--- config.mk ---
export PLATFORM = asap7
export DESIGN_NAME = cd_spi_csr_bridge
export DESIGN_NICKNAME = d
export VERILOG_FILES = /design/src/rtl/cd_spi_csr_bridge.sv
export SDC_FILE = /design/constraint.sdc
export NUM_CORES = 1
export LEC_CHECK = 0
export BUFFER_PORTS_ARGS = -buffer_cell BUFx2_ASAP7_75t_R
export CAP_MARGIN = 20
export CORE_ASPECT_RATIO = 1.1
export CORE_UTILIZATION = 59
export CORNER = TC
export CTS_CLUSTER_DIAMETER = 20
export DETAILED_ROUTE_END_ITERATION = 6
export PLACE_DENSITY_LB_ADDON = 0.25
export SKIP_LAST_GASP = 1
export SYNTH_ARGS = -nofsm -noshare
export SYNTH_HDL_FRONTEND = slang
export SYNTH_SLANG_ARGS = --single-unit
--- constraint.sdc ---
# times in ps, capacitances in fF
create_clock -name clk -period 380 [get_ports clk]
set_input_delay 19 -clock clk [delete_from_list [all_inputs] [get_ports clk]]
set_output_delay 19 -clock clk [all_outputs]
set_load 10 [all_outputs]
--- src/rtl/cd_spi_csr_bridge.sv ---
// SPI mode-0 slave that turns host byte streams into cdbus CSR accesses.
// Ports: clk/reset (sync, active-high); spi_sck/nss/mosi in, spi_miso/_oe out;
//   chip_select, csr_address, csr_read/csr_readdata, csr_write/csr_writedata.
module cd_spi_csr_bridge #(
    parameter int SYNC_STAGES = 2
) (
    input  logic       clk,
    input  logic       reset,
    input  logic       spi_sck,
    input  logic       spi_nss,
    input  logic       spi_mosi,
    output logic       spi_miso,
    output logic       spi_miso_oe,
    output logic       chip_select,
    output logic [4:0] csr_address,
    output logic       csr_read,
    input  logic [7:0] csr_readdata,
    output logic       csr_write,
    output logic [7:0] csr_writedata
);

    typedef enum logic [1:0] {IDLE, CMD, WDATA, RDATA} state_t;

    logic [SYNC_STAGES-1:0] sck_sync_q;
    logic [SYNC_STAGES-1:0] nss_sync_q;
    logic [SYNC_STAGES-1:0] mosi_sync_q;
    logic                   sck_hist_q;
    logic                   nss_hist_q;

    state_t     state_q;
    logic [2:0] bitcnt_q;
    logic [6:0] rx_shift_q;
    logic [7:0] tx_shift_q;
    logic       load_q;
    logic       cs_q;
    logic [4:0] addr_q;
    logic       rd_q;
    logic       wr_q;
    logic [7:0] wdata_q;

    logic       sck_s;
    logic       nss_s;
    logic       mosi_s;
    logic       sck_rise;
    logic       sck_fall;
    logic       nss_fall;
    logic [7:0] rx_d;

    // Sync flops reset low: a host still holding NSS low across reset
    // produces no falling edge, so nothing restarts until a fresh select.
    always_ff @(posedge clk) begin
        if (reset) begin
            sck_sync_q  <= '0;
            nss_sync_q  <= '0;
            mosi_sync_q <= '0;
            sck_hist_q  <= 1'b0;
            nss_hist_q  <= 1'b0;
        end else begin
            sck_sync_q  <= {sck_sync_q[SYNC_STAGES-2:0], spi_sck};
            nss_sync_q  <= {nss_sync_q[SYNC_STAGES-2:0], spi_nss};
            mosi_sync_q <= {mosi_sync_q[SYNC_STAGES-2:0], spi_mosi};
            sck_hist_q  <= sck_s;
            nss_hist_q  <= nss_s;
        end
    end

    assign sck_s    = sck_sync_q[SYNC_STAGES-1];
    assign nss_s    = nss_sync_q[SYNC_STAGES-1];
    assign mosi_s   = mosi_sync_q[SYNC_STAGES-1];
    assign sck_rise = sck_s & ~sck_hist_q;
    assign sck_fall = ~sck_s & sck_hist_q;
    assign nss_fall = ~nss_s & nss_hist_q;
    assign rx_d     = {rx_shift_q, mosi_s};

    always_ff @(posedge clk) begin
        if (reset) begin
            state_q    <= IDLE;
            bitcnt_q   <= 3'd0;
            rx_shift_q <= 7'd0;
            tx_shift_q <= 8'd0;
            load_q     <= 1'b0;
            cs_q       <= 1'b0;
            addr_q     <= 5'd0;
            rd_q       <= 1'b0;
            wr_q       <= 1'b0;
            wdata_q    <= 8'd0;
        end else begin
            rd_q <= 1'b0;
            wr_q <= 1'b0;
            cs_q <= ~nss_s;
            // Deselect has priority over any edge seen in the same clock.
            if (nss_s) begin
                state_q    <= IDLE;
                bitcnt_q   <= 3'd0;
                tx_shift_q <= 8'd0;
                load_q     <= 1'b0;
            end else begin
                unique case (state_q)
                    IDLE: begin
                        if (nss_fall) begin
                            state_q  <= CMD;
                            bitcnt_q <= 3'd0;
                        end
                    end
                    CMD: begin
                        if (sck_rise) begin
                            rx_shift_q <= rx_d[6:0];
                            bitcnt_q   <= bitcnt_q + 3'd1;
                            if (bitcnt_q == 3'd7) begin
                                addr_q <= rx_d[4:0];
                                if (rx_d[7]) begin
                                    state_q <= WDATA;
                                end else begin
                                    state_q <= RDATA;
                                    load_q  <= 1'b1;
                                end
                            end
                        end
                    end
                    WDATA: begin
                        if (sck_rise) begin
                            rx_shift_q <= rx_d[6:0];
                            bitcnt_q   <= bitcnt_q + 3'd1;
                            if (bitcnt_q == 3'd7) begin
                                wr_q    <= 1'b1;
                                wdata_q <= rx_d;
                            end
                        end
                    end
                    RDATA: begin
                        // Peek fills MISO early; the read strobe waits for
                        // the host to actually clock the byte.
                        if (load_q) begin
                            tx_shift_q <= csr_readdata;
                            load_q     <= 1'b0;
                        end
                        if (sck_rise) begin
                            bitcnt_q <= bitcnt_q + 3'd1;
                            if (bitcnt_q == 3'd0) rd_q <= 1'b1;
                            if (bitcnt_q == 3'd7) load_q <= 1'b1;
                        end else if (sck_fall && bitcnt_q != 3'd0) begin
                            tx_shift_q <= {tx_shift_q[6:0], 1'b0};
                        end
                    end
                    default: state_q <= IDLE;
                endcase
            end
        end
    end

    assign spi_miso      = tx_shift_q[7];
    assign spi_miso_oe   = cs_q;
    assign chip_select   = cs_q;
    assign csr_address   = addr_q;
    assign csr_read      = rd_q;
    assign csr_write     = wr_q;
    assign csr_writedata = wdata_q;

endmodule

--- asap7_excerpts/config.mk ---
# Some lines of asap7/config.mk
# The design's config.mk overrides what is set with ?=.
export DONT_USE_CELLS          = *x1p*_ASAP7* *xp*_ASAP7*
export DONT_USE_CELLS          += SDF* ICG*
export PLACE_DENSITY ?= 0.60
export MIN_ROUTING_LAYER       ?= M2
export MIN_CLK_ROUTING_LAYER   ?= M4
export MAX_ROUTING_LAYER       ?= M7
--- asap7_excerpts/tech.lef ---
# Some lines of asap7/lef/asap7_tech_1x_201209.lef
LAYER M1
  TYPE ROUTING ;
  DIRECTION VERTICAL ;
  PITCH 0.036 ;
  WIDTH 0.018 ;
END M1
LAYER M2
  TYPE ROUTING ;
  DIRECTION HORIZONTAL ;
  WIDTH 0.018 ;
  PITCH 0.045 0.036 ;
END M2
LAYER M3
  TYPE ROUTING ;
  DIRECTION VERTICAL ;
  PITCH 0.036 ;
  WIDTH 0.018 ;
END M3
LAYER M4
  TYPE ROUTING ;
  DIRECTION HORIZONTAL ;
  PITCH 0.048 ;
  WIDTH 0.024 ;
END M4
LAYER M5
  TYPE ROUTING ;
  DIRECTION VERTICAL ;
  PITCH 0.048 ;
  WIDTH 0.024 ;
END M5
LAYER M6
  TYPE ROUTING ;
  DIRECTION HORIZONTAL ;
  PITCH 0.064 ;
  WIDTH 0.032 ;
END M6
LAYER M7
  TYPE ROUTING ;
  DIRECTION VERTICAL ;
  PITCH 0.064 ;
  WIDTH 0.032 ;
  TYPE ROUTING ;
  DIRECTION VERTICAL ;
END M7
# Some lines of asap7/lef/asap7sc7p5t_28_R_1x_220121a.lef
SITE asap7sc7p5t
  CLASS CORE ;
  SIZE 0.054 BY 0.270 ;
END asap7sc7p5t
--- asap7_excerpts/setRC.tcl ---
# Some lines of asap7/setRC.tcl
# kohm/um and fF/um, for estimates until the routed wires are extracted.
set_layer_rc -layer M2 -resistance 4.62311E-02 -capacitance 1.84542E-01
set_layer_rc -layer M3 -resistance 3.63251E-02 -capacitance 1.53955E-01
set_layer_rc -layer M4 -resistance 2.03083E-02 -capacitance 1.89434E-01
set_layer_rc -layer M5 -resistance 1.93005E-02 -capacitance 1.71593E-01
set_layer_rc -layer M6 -resistance 1.18619E-02 -capacitance 1.76146E-01
set_layer_rc -layer M7 -resistance 1.25311E-02 -capacitance 1.47030E-01
set_wire_rc -signal -resistance 3.23151E-02 -capacitance 1.73323E-01
set_wire_rc -clock -resistance 5.13971E-02 -capacitance 1.44549E-01
--- asap7_excerpts/cells.lib ---
/* Excerpt of the cell library that the flow read, with its values unchanged. It holds, for a
   selection of cell families, the type with the most instances after synthesis. Some cells of the
   worst setup path after layout are included. Delay tables are given for some arcs of that path,
   cut to the rows and columns near its slews and loads. Further tables are examples, with their
   first few index points only. All files have the units and conditions of the first. Everything
   else is left out. */
/* asap7/lib/NLDM/asap7sc7p5t_INVBUF_RVT_TT_nldm_220122.lib.gz */
library (asap7sc7p5t_INVBUF_RVT_TT_nldm_211120) {
  delay_model : table_lookup;
  capacitive_load_unit (1,ff);
  leakage_power_unit : "1pW";
  time_unit : "1ps";
  voltage_unit : "1V";
  nom_temperature : 25;
  nom_voltage : 0.7;
  operating_conditions (PVT_0P7V_25C) {
    process : 1;
    temperature : 25;
    voltage : 0.7;
  }
  cell (INVx1_ASAP7_75t_R) {
    area : 0.04374;
    leakage_power () {
      value : 51.1588;
    }
    pin (Y) {
      direction : output;
      function : "!A";
    }
    pin (A) {
      direction : input;
      capacitance : 0.619928;
    }
  }
}
/* asap7/lib/NLDM/asap7sc7p5t_OA_RVT_TT_nldm_211120.lib.gz */
library (asap7sc7p5t_OA_RVT_TT_nldm_211120) {
  cell (OA211x2_ASAP7_75t_R) {
    area : 0.11664;
    leakage_power () {
      value : 158.446;
    }
    pin (Y) {
      direction : output;
      function : "(A1 * B * C) + (A2 * B * C)";
    }
    pin (A1) {
      direction : input;
      capacitance : 0.488092;
    }
    pin (A2) {
      direction : input;
      capacitance : 0.516908;
    }
    pin (B) {
      direction : input;
      capacitance : 0.393812;
    }
    pin (C) {
      direction : input;
      capacitance : 0.404454;
    }
  }
}
/* asap7/lib/NLDM/asap7sc7p5t_SEQ_RVT_TT_nldm_220123.lib */
library (asap7sc7p5t_SEQ_RVT_TT_nldm_220123) {
  lu_table_template (delay_template_7x7) {
    variable_1 : input_net_transition;
    variable_2 : total_output_net_capacitance;
  }
  power_lut_template (passive_power_template_7x1) {
    variable_1 : input_transition_time;
  }
  cell (DFFHQNx1_ASAP7_75t_R) {
    area : 0.2916;
    leakage_power () {
      value : 229.737;
    }
    pin (QN) {
      direction : output;
      function : "IQN";
      timing () {
        related_pin : "CLK";
        timing_sense : non_unate;
        timing_type : rising_edge;
        cell_fall (delay_template_7x7) {
          index_1 ("20, 40, 80");
          index_2 ("5.76, 11.52");
          values ( \
            "76.3841, 97.0178", \
            "82.014, 102.663", \
            "89.7627, 110.403" \
          );
        }
      }
    }
    pin (CLK) {
      direction : input;
      capacitance : 0.474736;
      internal_power () {
        when : "(!D * !QN)";
        fall_power (passive_power_template_7x1) {
          index_1 ("5, 10, 20");
          values ( \
            "0.573837, 0.570405, 0.564506" \
          );
        }
      }
    }
    pin (D) {
      direction : input;
      capacitance : 0.558822;
    }
    ff (IQN,IQNN) {
      clocked_on : "CLK";
      next_state : "!D";
    }
  }
}
/* asap7/lib/NLDM/asap7sc7p5t_SIMPLE_RVT_TT_nldm_211120.lib.gz */
library (asap7sc7p5t_SIMPLE_RVT_TT_nldm_211120) {
  lu_table_template (delay_template_7x7_x1) {
    variable_1 : input_net_transition;
    variable_2 : total_output_net_capacitance;
  }
  cell (AND4x2_ASAP7_75t_R) {
    area : 0.11664;
    pin (Y) {
      direction : output;
      function : "(A * B * C * D)";
      timing () {
        related_pin : "D";
        timing_sense : positive_unate;
        timing_type : combinational;
        cell_rise (delay_template_7x7_x1) {
          index_1 ("20, 40");
          index_2 ("1.44, 2.88");
          values ( \
            "38.3768, 43.1163", \
            "41.1233, 45.8647" \
          );
        }
      }
    }
    pin (A) {
      direction : input;
      capacitance : 0.594102;
    }
    pin (B) {
      direction : input;
      capacitance : 0.551155;
    }
    pin (C) {
      direction : input;
      capacitance : 0.548683;
    }
    pin (D) {
      direction : input;
      capacitance : 0.565816;
    }
  }
  cell (NAND2x1_ASAP7_75t_R) {
    area : 0.08748;
    leakage_power () {
      value : 91.2355;
    }
    pin (Y) {
      direction : output;
      function : "(!A) + (!B)";
    }
    pin (A) {
      direction : input;
      capacitance : 0.990183;
    }
    pin (B) {
      direction : input;
      capacitance : 0.990331;
    }
  }
  cell (NAND3x1_ASAP7_75t_R) {
    area : 0.16038;
    pin (Y) {
      direction : output;
      function : "(!A) + (!B) + (!C)";
      timing () {
        related_pin : "B";
        timing_sense : negative_unate;
        timing_type : combinational;
        cell_rise (delay_template_7x7_x1) {
          index_1 ("40, 80, 160");
          index_2 ("0.72, 1.44, 2.88");
          values ( \
            "23.6048, 27.4735, 33.9196", \
            "32.4495, 37.5574, 46.3341", \
            "45.3231, 52.1617, 63.9104" \
          );
        }
      }
    }
    pin (A) {
      direction : input;
      capacitance : 1.29358;
    }
    pin (B) {
      direction : input;
      capacitance : 1.26033;
    }
    pin (C) {
      direction : input;
      capacitance : 1.208;
    }
  }
  cell (OR2x6_ASAP7_75t_R) {
    area : 0.17496;
    pin (Y) {
      direction : output;
      function : "(A) + (B)";
      timing () {
        related_pin : "A";
        timing_sense : positive_unate;
        timing_type : combinational;
        cell_fall (delay_template_7x7_x1) {
          index_1 ("20, 40, 80");
          index_2 ("5.76, 11.52");
          values ( \
            "32.5145, 37.0775", \
            "39.0127, 43.5743", \
            "48.8801, 53.6171" \
          );
        }
      }
    }
    pin (A) {
      direction : input;
      capacitance : 1.01676;
    }
    pin (B) {
      direction : input;
      capacitance : 1.00292;
    }
  }
  cell (OR3x1_ASAP7_75t_R) {
    area : 0.08748;
    leakage_power () {
      value : 98.7865;
    }
    pin (Y) {
      direction : output;
      function : "(A) + (B) + (C)";
    }
    pin (A) {
      direction : input;
      capacitance : 0.591509;
    }
    pin (B) {
      direction : input;
      capacitance : 0.553062;
    }
    pin (C) {
      direction : input;
      capacitance : 0.553348;
    }
  }
  cell (OR4x1_ASAP7_75t_R) {
    area : 0.10206;
    pin (Y) {
      direction : output;
      function : "(A) + (B) + (C) + (D)";
      timing () {
        related_pin : "C";
        timing_sense : positive_unate;
        timing_type : combinational;
        cell_fall (delay_template_7x7_x1) {
          index_1 ("20, 40, 80");
          index_2 ("5.76, 11.52");
          values ( \
            "60.7637, 80.4681", \
            "64.5761, 84.3151", \
            "71.2785, 91.1183" \
          );
        }
      }
    }
    pin (A) {
      direction : input;
      capacitance : 0.596175;
    }
    pin (B) {
      direction : input;
      capacitance : 0.551855;
    }
    pin (C) {
      direction : input;
      capacitance : 0.547777;
    }
    pin (D) {
      direction : input;
      capacitance : 0.567232;
    }
  }
}
## Word level (Yosys, flattened, before mapping)

Cells that the tools add are included.

| operators by class | value |
|---|---|
| add/subtract/negate cells | 1 |
| eq/ne operators | 9 |
| mux-type cells | 18 |
| bitwise logic cells | 9 |
| reductions and logical operators | 17 |

Operators by type and width:

| cell | count |
|---|---|
| 8-bit 2-to-1 mux | 3 |
| 4-bit AND reduction | 4 |
| 2-bit != test (second input constant) | 4 |
| 1-bit 2-to-1 mux | 7 |
| 2-bit 2-to-1 mux | 3 |
| 3-bit 2-to-1 mux | 2 |
| 1-bit inverter | 6 |
| 3-bit case mux with 2 select lines | 1 |
| 3-bit OR reduction | 2 |
| 2-bit equality test (second input constant) | 2 |
| 2-bit case mux with 2 select lines | 1 |
| 2-bit nonzero test | 2 |
| 2-bit OR reduction | 2 |
| 4-bit OR reduction | 1 |
| 3-bit by 1-bit adder with 3-bit output (second input constant) | 1 |
| 1-bit bitwise AND | 3 |
| 3-bit equality test (second input constant) | 1 |
| 3-bit logical NOT | 1 |
| 3-bit AND reduction | 1 |
| 3-bit nonzero test | 1 |
| 2-bit by 1-bit equality test with 1-bit output (second input constant) | 1 |
| 2-bit logical NOT | 1 |
| 2-bit by 1-bit != test with 1-bit output (second input constant) | 1 |
| 1-bit case mux with 2 select lines | 1 |
| other kinds (2) | 2 |

| word-level totals | value |
|---|---|
| register bits | 45 |
| input port bits | 13 |
| output and inout bits | 18 |
| word-level logic and storage cells | 69 |

## Longest topological paths before layout

| logic depth | value |
|---|---|
| word-level depth | 5 |
| gate-level depth with buffers | 6 |
| mapped depth without buffers | 4 |

## Least setup slack after synthesis

OpenSTA, ideal clock, no wires.

| path | value |
|---|---|
| path kind | reg-to-reg |
| from | register state_q[0] |
| to | register tx_shift_q[1] |
| arrival time | 229.7 ps |
| required time | 359.5 ps |
| path slack | 129.9 ps |
| stages on the path, launching flop included | 7 |
| buffers on the path | 2 |
| cell sequence | DFFHQNx1 BUFx6f OR2x6 OR4x1 BUFx6f NAND3x1 AND4x2 |

| between the ends | value |
|---|---|
| cells in the longest elaborated chain, start to end | 1 |

RTL lines:

| item | line | text |
|---|---|---|
| start: declaration | 30 | `state_t state_q;` |
| start signal: assignment | 77 | `state_q <= IDLE;` |
| start signal: assignment | 93 | `state_q <= IDLE;` |
| start signal: assignment | 101 | `state_q <= CMD;` |
| 2-bit equality test | 98 | `unique case (state_q)` |
| end signal: assignment | 134 | `tx_shift_q <= csr_readdata;` |
| end signal: assignment | 142 | `tx_shift_q <= {tx_shift_q[6:0], 1'b0};` |
| end: declaration | 33 | `logic [7:0] tx_shift_q;` |

No other way between the ends.
A chain may end at the register's enable or synchronous reset.

## Worst setup path in the final report

| path | value |
|---|---|
| from | register state_q[1] |
| to | register tx_shift_q[4] |

Same word-level chain as after synthesis.

## Cells and area after synthesis, for the excerpt's cell types

Cells by type:

| library cell | count | total area (um^2) |
|---|---|---|
| DFFHQNx1 | 45 | 13.122 |
| INVx1 | 41 | 1.793 |
| OA211x2 | 21 | 2.449 |
| NAND2x1 | 15 | 1.312 |
| OR3x1 | 11 | 0.962 |
| OR4x1 | 10 | 1.021 |
| AND4x2 | 8 | 0.933 |
| NAND3x1 | 7 | 1.123 |
| OR2x6 | 1 | 0.175 |
| types not in the excerpt (18) | 64 | 6.269 |
| all cells | 223 | 29.160 |

## Slew, load and delay along the final worst setup path

With extracted wires. A load is pins plus wire; the timer also models wire resistance, so a delay can differ from the table's value at that load.

| launch | value |
|---|---|
| path kind | reg-to-reg |
| launch clock arrival | 52.8 ps |

Arcs:

| library cell | timing arc | transitions | wire delay to the input (ps) | slew at the input (ps) | load (fF) | arc delay (ps) | output arrival (ps) |
|---|---|---|---|---|---|---|---|
| DFFHQNx1 | CLK->QN | rise->fall | 0.0 | 37.3 | 7.58 | 87.5 | 140.3 |
| OR2x6 | A->Y | fall->fall | 0.4 | 67.3 | 10.79 | 49.1 | 189.8 |
| OR4x1 | C->Y | fall->fall | 1.0 | 23.9 | 10.26 | 76.0 | 266.8 |
| NAND3x1 | B->Y | fall->rise | 1.9 | 82.7 | 0.64 | 32.3 | 301.1 |
| AND4x2 | D->Y | rise->rise | 0.0 | 32.8 | 0.78 | 38.0 | 339.1 |

| at the end point | value |
|---|---|
| arrival time | 339.2 ps |
| required time | 421.7 ps |
| path slack | 82.5 ps |

==> metrics.yaml <==
power.leakage_nw: 30.7
postCtsSetupRepairBufs: 0
drcViolationCount: 0
max_freq_ghz: 3.36
endpoint_kind: "register"
grt_max_degree: 25
nets: 268
cts_tree: "done"
wl_m3_um: 222
status: "completed"
final_cells: 309
htree_levels: 2
reg2reg_slack_ps: 83
r2r_cells: 4
ys_top_cells_by_count: "45 x DFFHQNx1, 41 x INVx1, 21 x OA211x2"
final_layout_size_suffix_gt1_frac: 0.376
syn_area_sq_um: 29.2
drt_iter0_markers: 68
die_width_um: 8.70
holdPathStages: 4
wl_m2_um: 183
seq_area_frac_synth: 0.450
port_buffers: 30
ios: 31
synth_top_area_share: 0.450
post_cts_resized: 0
place_congestion: 0.508
hold_violations: 0
grt_pass1_wl_um: 763
max_stage_delay_ps: 88
path_clk_slew_ps: 38
area_growth_pct: 12.6
diodes: 0
rows: 27
yosys.area.top_type: "DFFHQNx1"
die-area_sq_um: 81.6
numCtsBuffers: 5
worstHoldStart: "csr_readdata[0]"
finalMaxSlewViolations: 0
fin_crit_ps: 297
hpwl_um: 312
floorplan.initialDensity: 0.602
relSlewSlack: 0.682
detail_route.wl_per_cell_um: 1.46
post-place-cells: 294
ant_nets: 0
reg2reg_from: "state_q[1]$_SDFFE_PP0P_"
routed_wl_um: 452
synthTopCellsByArea: "DFFHQNx1 45%, OA211x2 8.4%, INVx1 6.2%"
synth.avg_cell_area_sq_um: 0.131
skew_ps: 5.04
holdPathEnd: "tx_shift_q[0]$_SDFFE_PP0P_"
maxCapViolCount: 0
syn_nets: 236
hold_path_class: "in -> reg"
r2r-end: "tx_shift_q[4]$_SDFFE_PP0P_"
finalPower_w: 0.000216
min_period_over_period: 0.783
rsz0062_at_grt: "false"
postLayoutCellArea_sq_um: 32.8
power_density_mw_per_mm2: 6560
ys_ff_latch: 45
cts.sinks: 45
clock_path_buffers: 2
wl_m4_um: 33
critical_path.max_fanout: 16
grt_pass1_vias: 1801
placed_area_sq_um: 31.7
worstSkewPairLatency_ps: 53
vias_per_cell: 6.28
finalSetupViolCount: 0
vias: 1939
crit_arrival_ps: 339
postSynthCellCount: 223
fin_setup_tns_ps: 0
tightest_slew_ps: 102
post-synth-top-count-cell: "DFFHQNx1"
ys_types: 27
drtPass1Iterations: 3
vdd_ir_drop_max_mv: 1.52
holdBufCountCts: 8
path_cells: "OR2x6 -> OR4x1 -> NAND3x1 -> AND4x2"
die_h_um: 9.37
design.core.area_sq_um: 48.4
worstSetupStartpointType: "register"
cpMaxStageDelayCell: "DFFHQNx1"
crit_type: "reg -> reg"
grt_overflow: 0
synthFlopType: "DFFHQNx1"
required_ps: 422
yosysWarnings: 1
grt_usage: 0.0711
ys_async_sr_fraction: 0
ctsRootBufferMaster: "BUFx2"
## metrics by stage
step | hold slack [ps] | util | worst slack, ps
2_1_floorplan | 25.0 | - | 130
3_3_place_gp | 41.6 | 0.655 | 88.9
3_5_place_dp | 41.7 | 0.655 | 86.0
4_1_cts | 7.20 | 0.678 | 83.2
5_1_grt | 6.06 | 0.678 | 74.9
6_report | 9.12 | 0.678 | 82.5
## power by group
group | switching, W | internal, W
Sequential | 0.00000126 | 0.000140
Combinational | 0.00000672 | 0.00000529
Clock | 0.0000413 | 0.0000209
## worst max path at each step
stage | to | from | cells after the start
final | tx_shift_q[4]$_SDFFE_PP0P_ | state_q[1]$_SDFFE_PP0P_ | 4
after global routing | tx_shift_q[3]$_SDFFE_PP0P_ | state_q[1]$_SDFFE_PP0P_ | 4
after CTS | tx_shift_q[6]$_SDFFE_PP0P_ | state_q[1]$_SDFFE_PP0P_ | 4
after detailed placement | tx_shift_q[3]$_SDFFE_PP0P_ | state_q[1]$_SDFFE_PP0P_ | 4
after global placement | tx_shift_q[3]$_SDFFE_PP0P_ | state_q[1]$_SDFFE_PP0P_ | 4
after floorplan | tx_shift_q[1]$_SDFFE_PP0P_ | state_q[0]$_SDFFE_PP0P_ | 6
## sequential cells by signal (all words and copies together) (netlist names), 2 cells and up
register and count:
csr_writedata 8, tx_shift_q 8, rx_shift_q 7, csr_address 5, bitcnt_q 3, mosi_sync_q 2, nss_sync_q 2, sck_sync_q 2
state_q 2
## layer usage
metal / part of all wire / GRT usage
M7: 0 / 0
M6: 0 / 0
M5: 0.027 / 0.0217
M4: 0.073 / 0.0282
M3: 0.49 / 0.142
M2: 0.40 / 0.154
## cells by family (layout without fill, tap and decap cells)
logic type / count (synthesis) / after routing / share of synthesized area
AOI/OAI and AO/OA: 40 / 40 / 0.149
and+or+nand+nor: 80 / 80 / 0.285
buffers and inverters: 57 / 89 / 0.111
DFF: 45 / 45 / 0.450
xor gates and xnor gates: 1 / 1 / 0.00600
## placed cells by master (no fill, tap or decap)
cell type   n
DFFHQNx1   45
BUFx2      44
INVx1      41
OA211x2    21
NAND2x1    15
OR3x1      11
AO21x1     10
AND2x2     10
OR4x1      10
AND4x2      8
NOR2x1      7
NAND3x1     7
AND3x1      5
OA21x2      5
AND4x1      3
AO32x1      2
BUFx3       2
OR2x2       1
INVx2       1
AND5x2      1
OR2x6       1
NOR3x1      1
OA33x2      1
OAI21x1     1
XOR2x1      1
BUFx4f      1
## worst max-delay path, delay by kind of cell (launching register included)
| family | cells | cell delay [ps] |
|---|---|---|
| DFF | 1 | 88 |
| and+or+nand+nor | 4 | 195 |
## area by class of cell
class / count / area, sq um
clock buffer: 7 / 0.554
fill: 273 / 15.6
inverter: 42 / 1.85
timing repair buffer: 40 / 2.95
sequential: 45 / 13.1
tap: 54 / 1.57
multi-input combinational: 121 / 12.8
No activity file was read; power rests on OpenSTA's default activity.
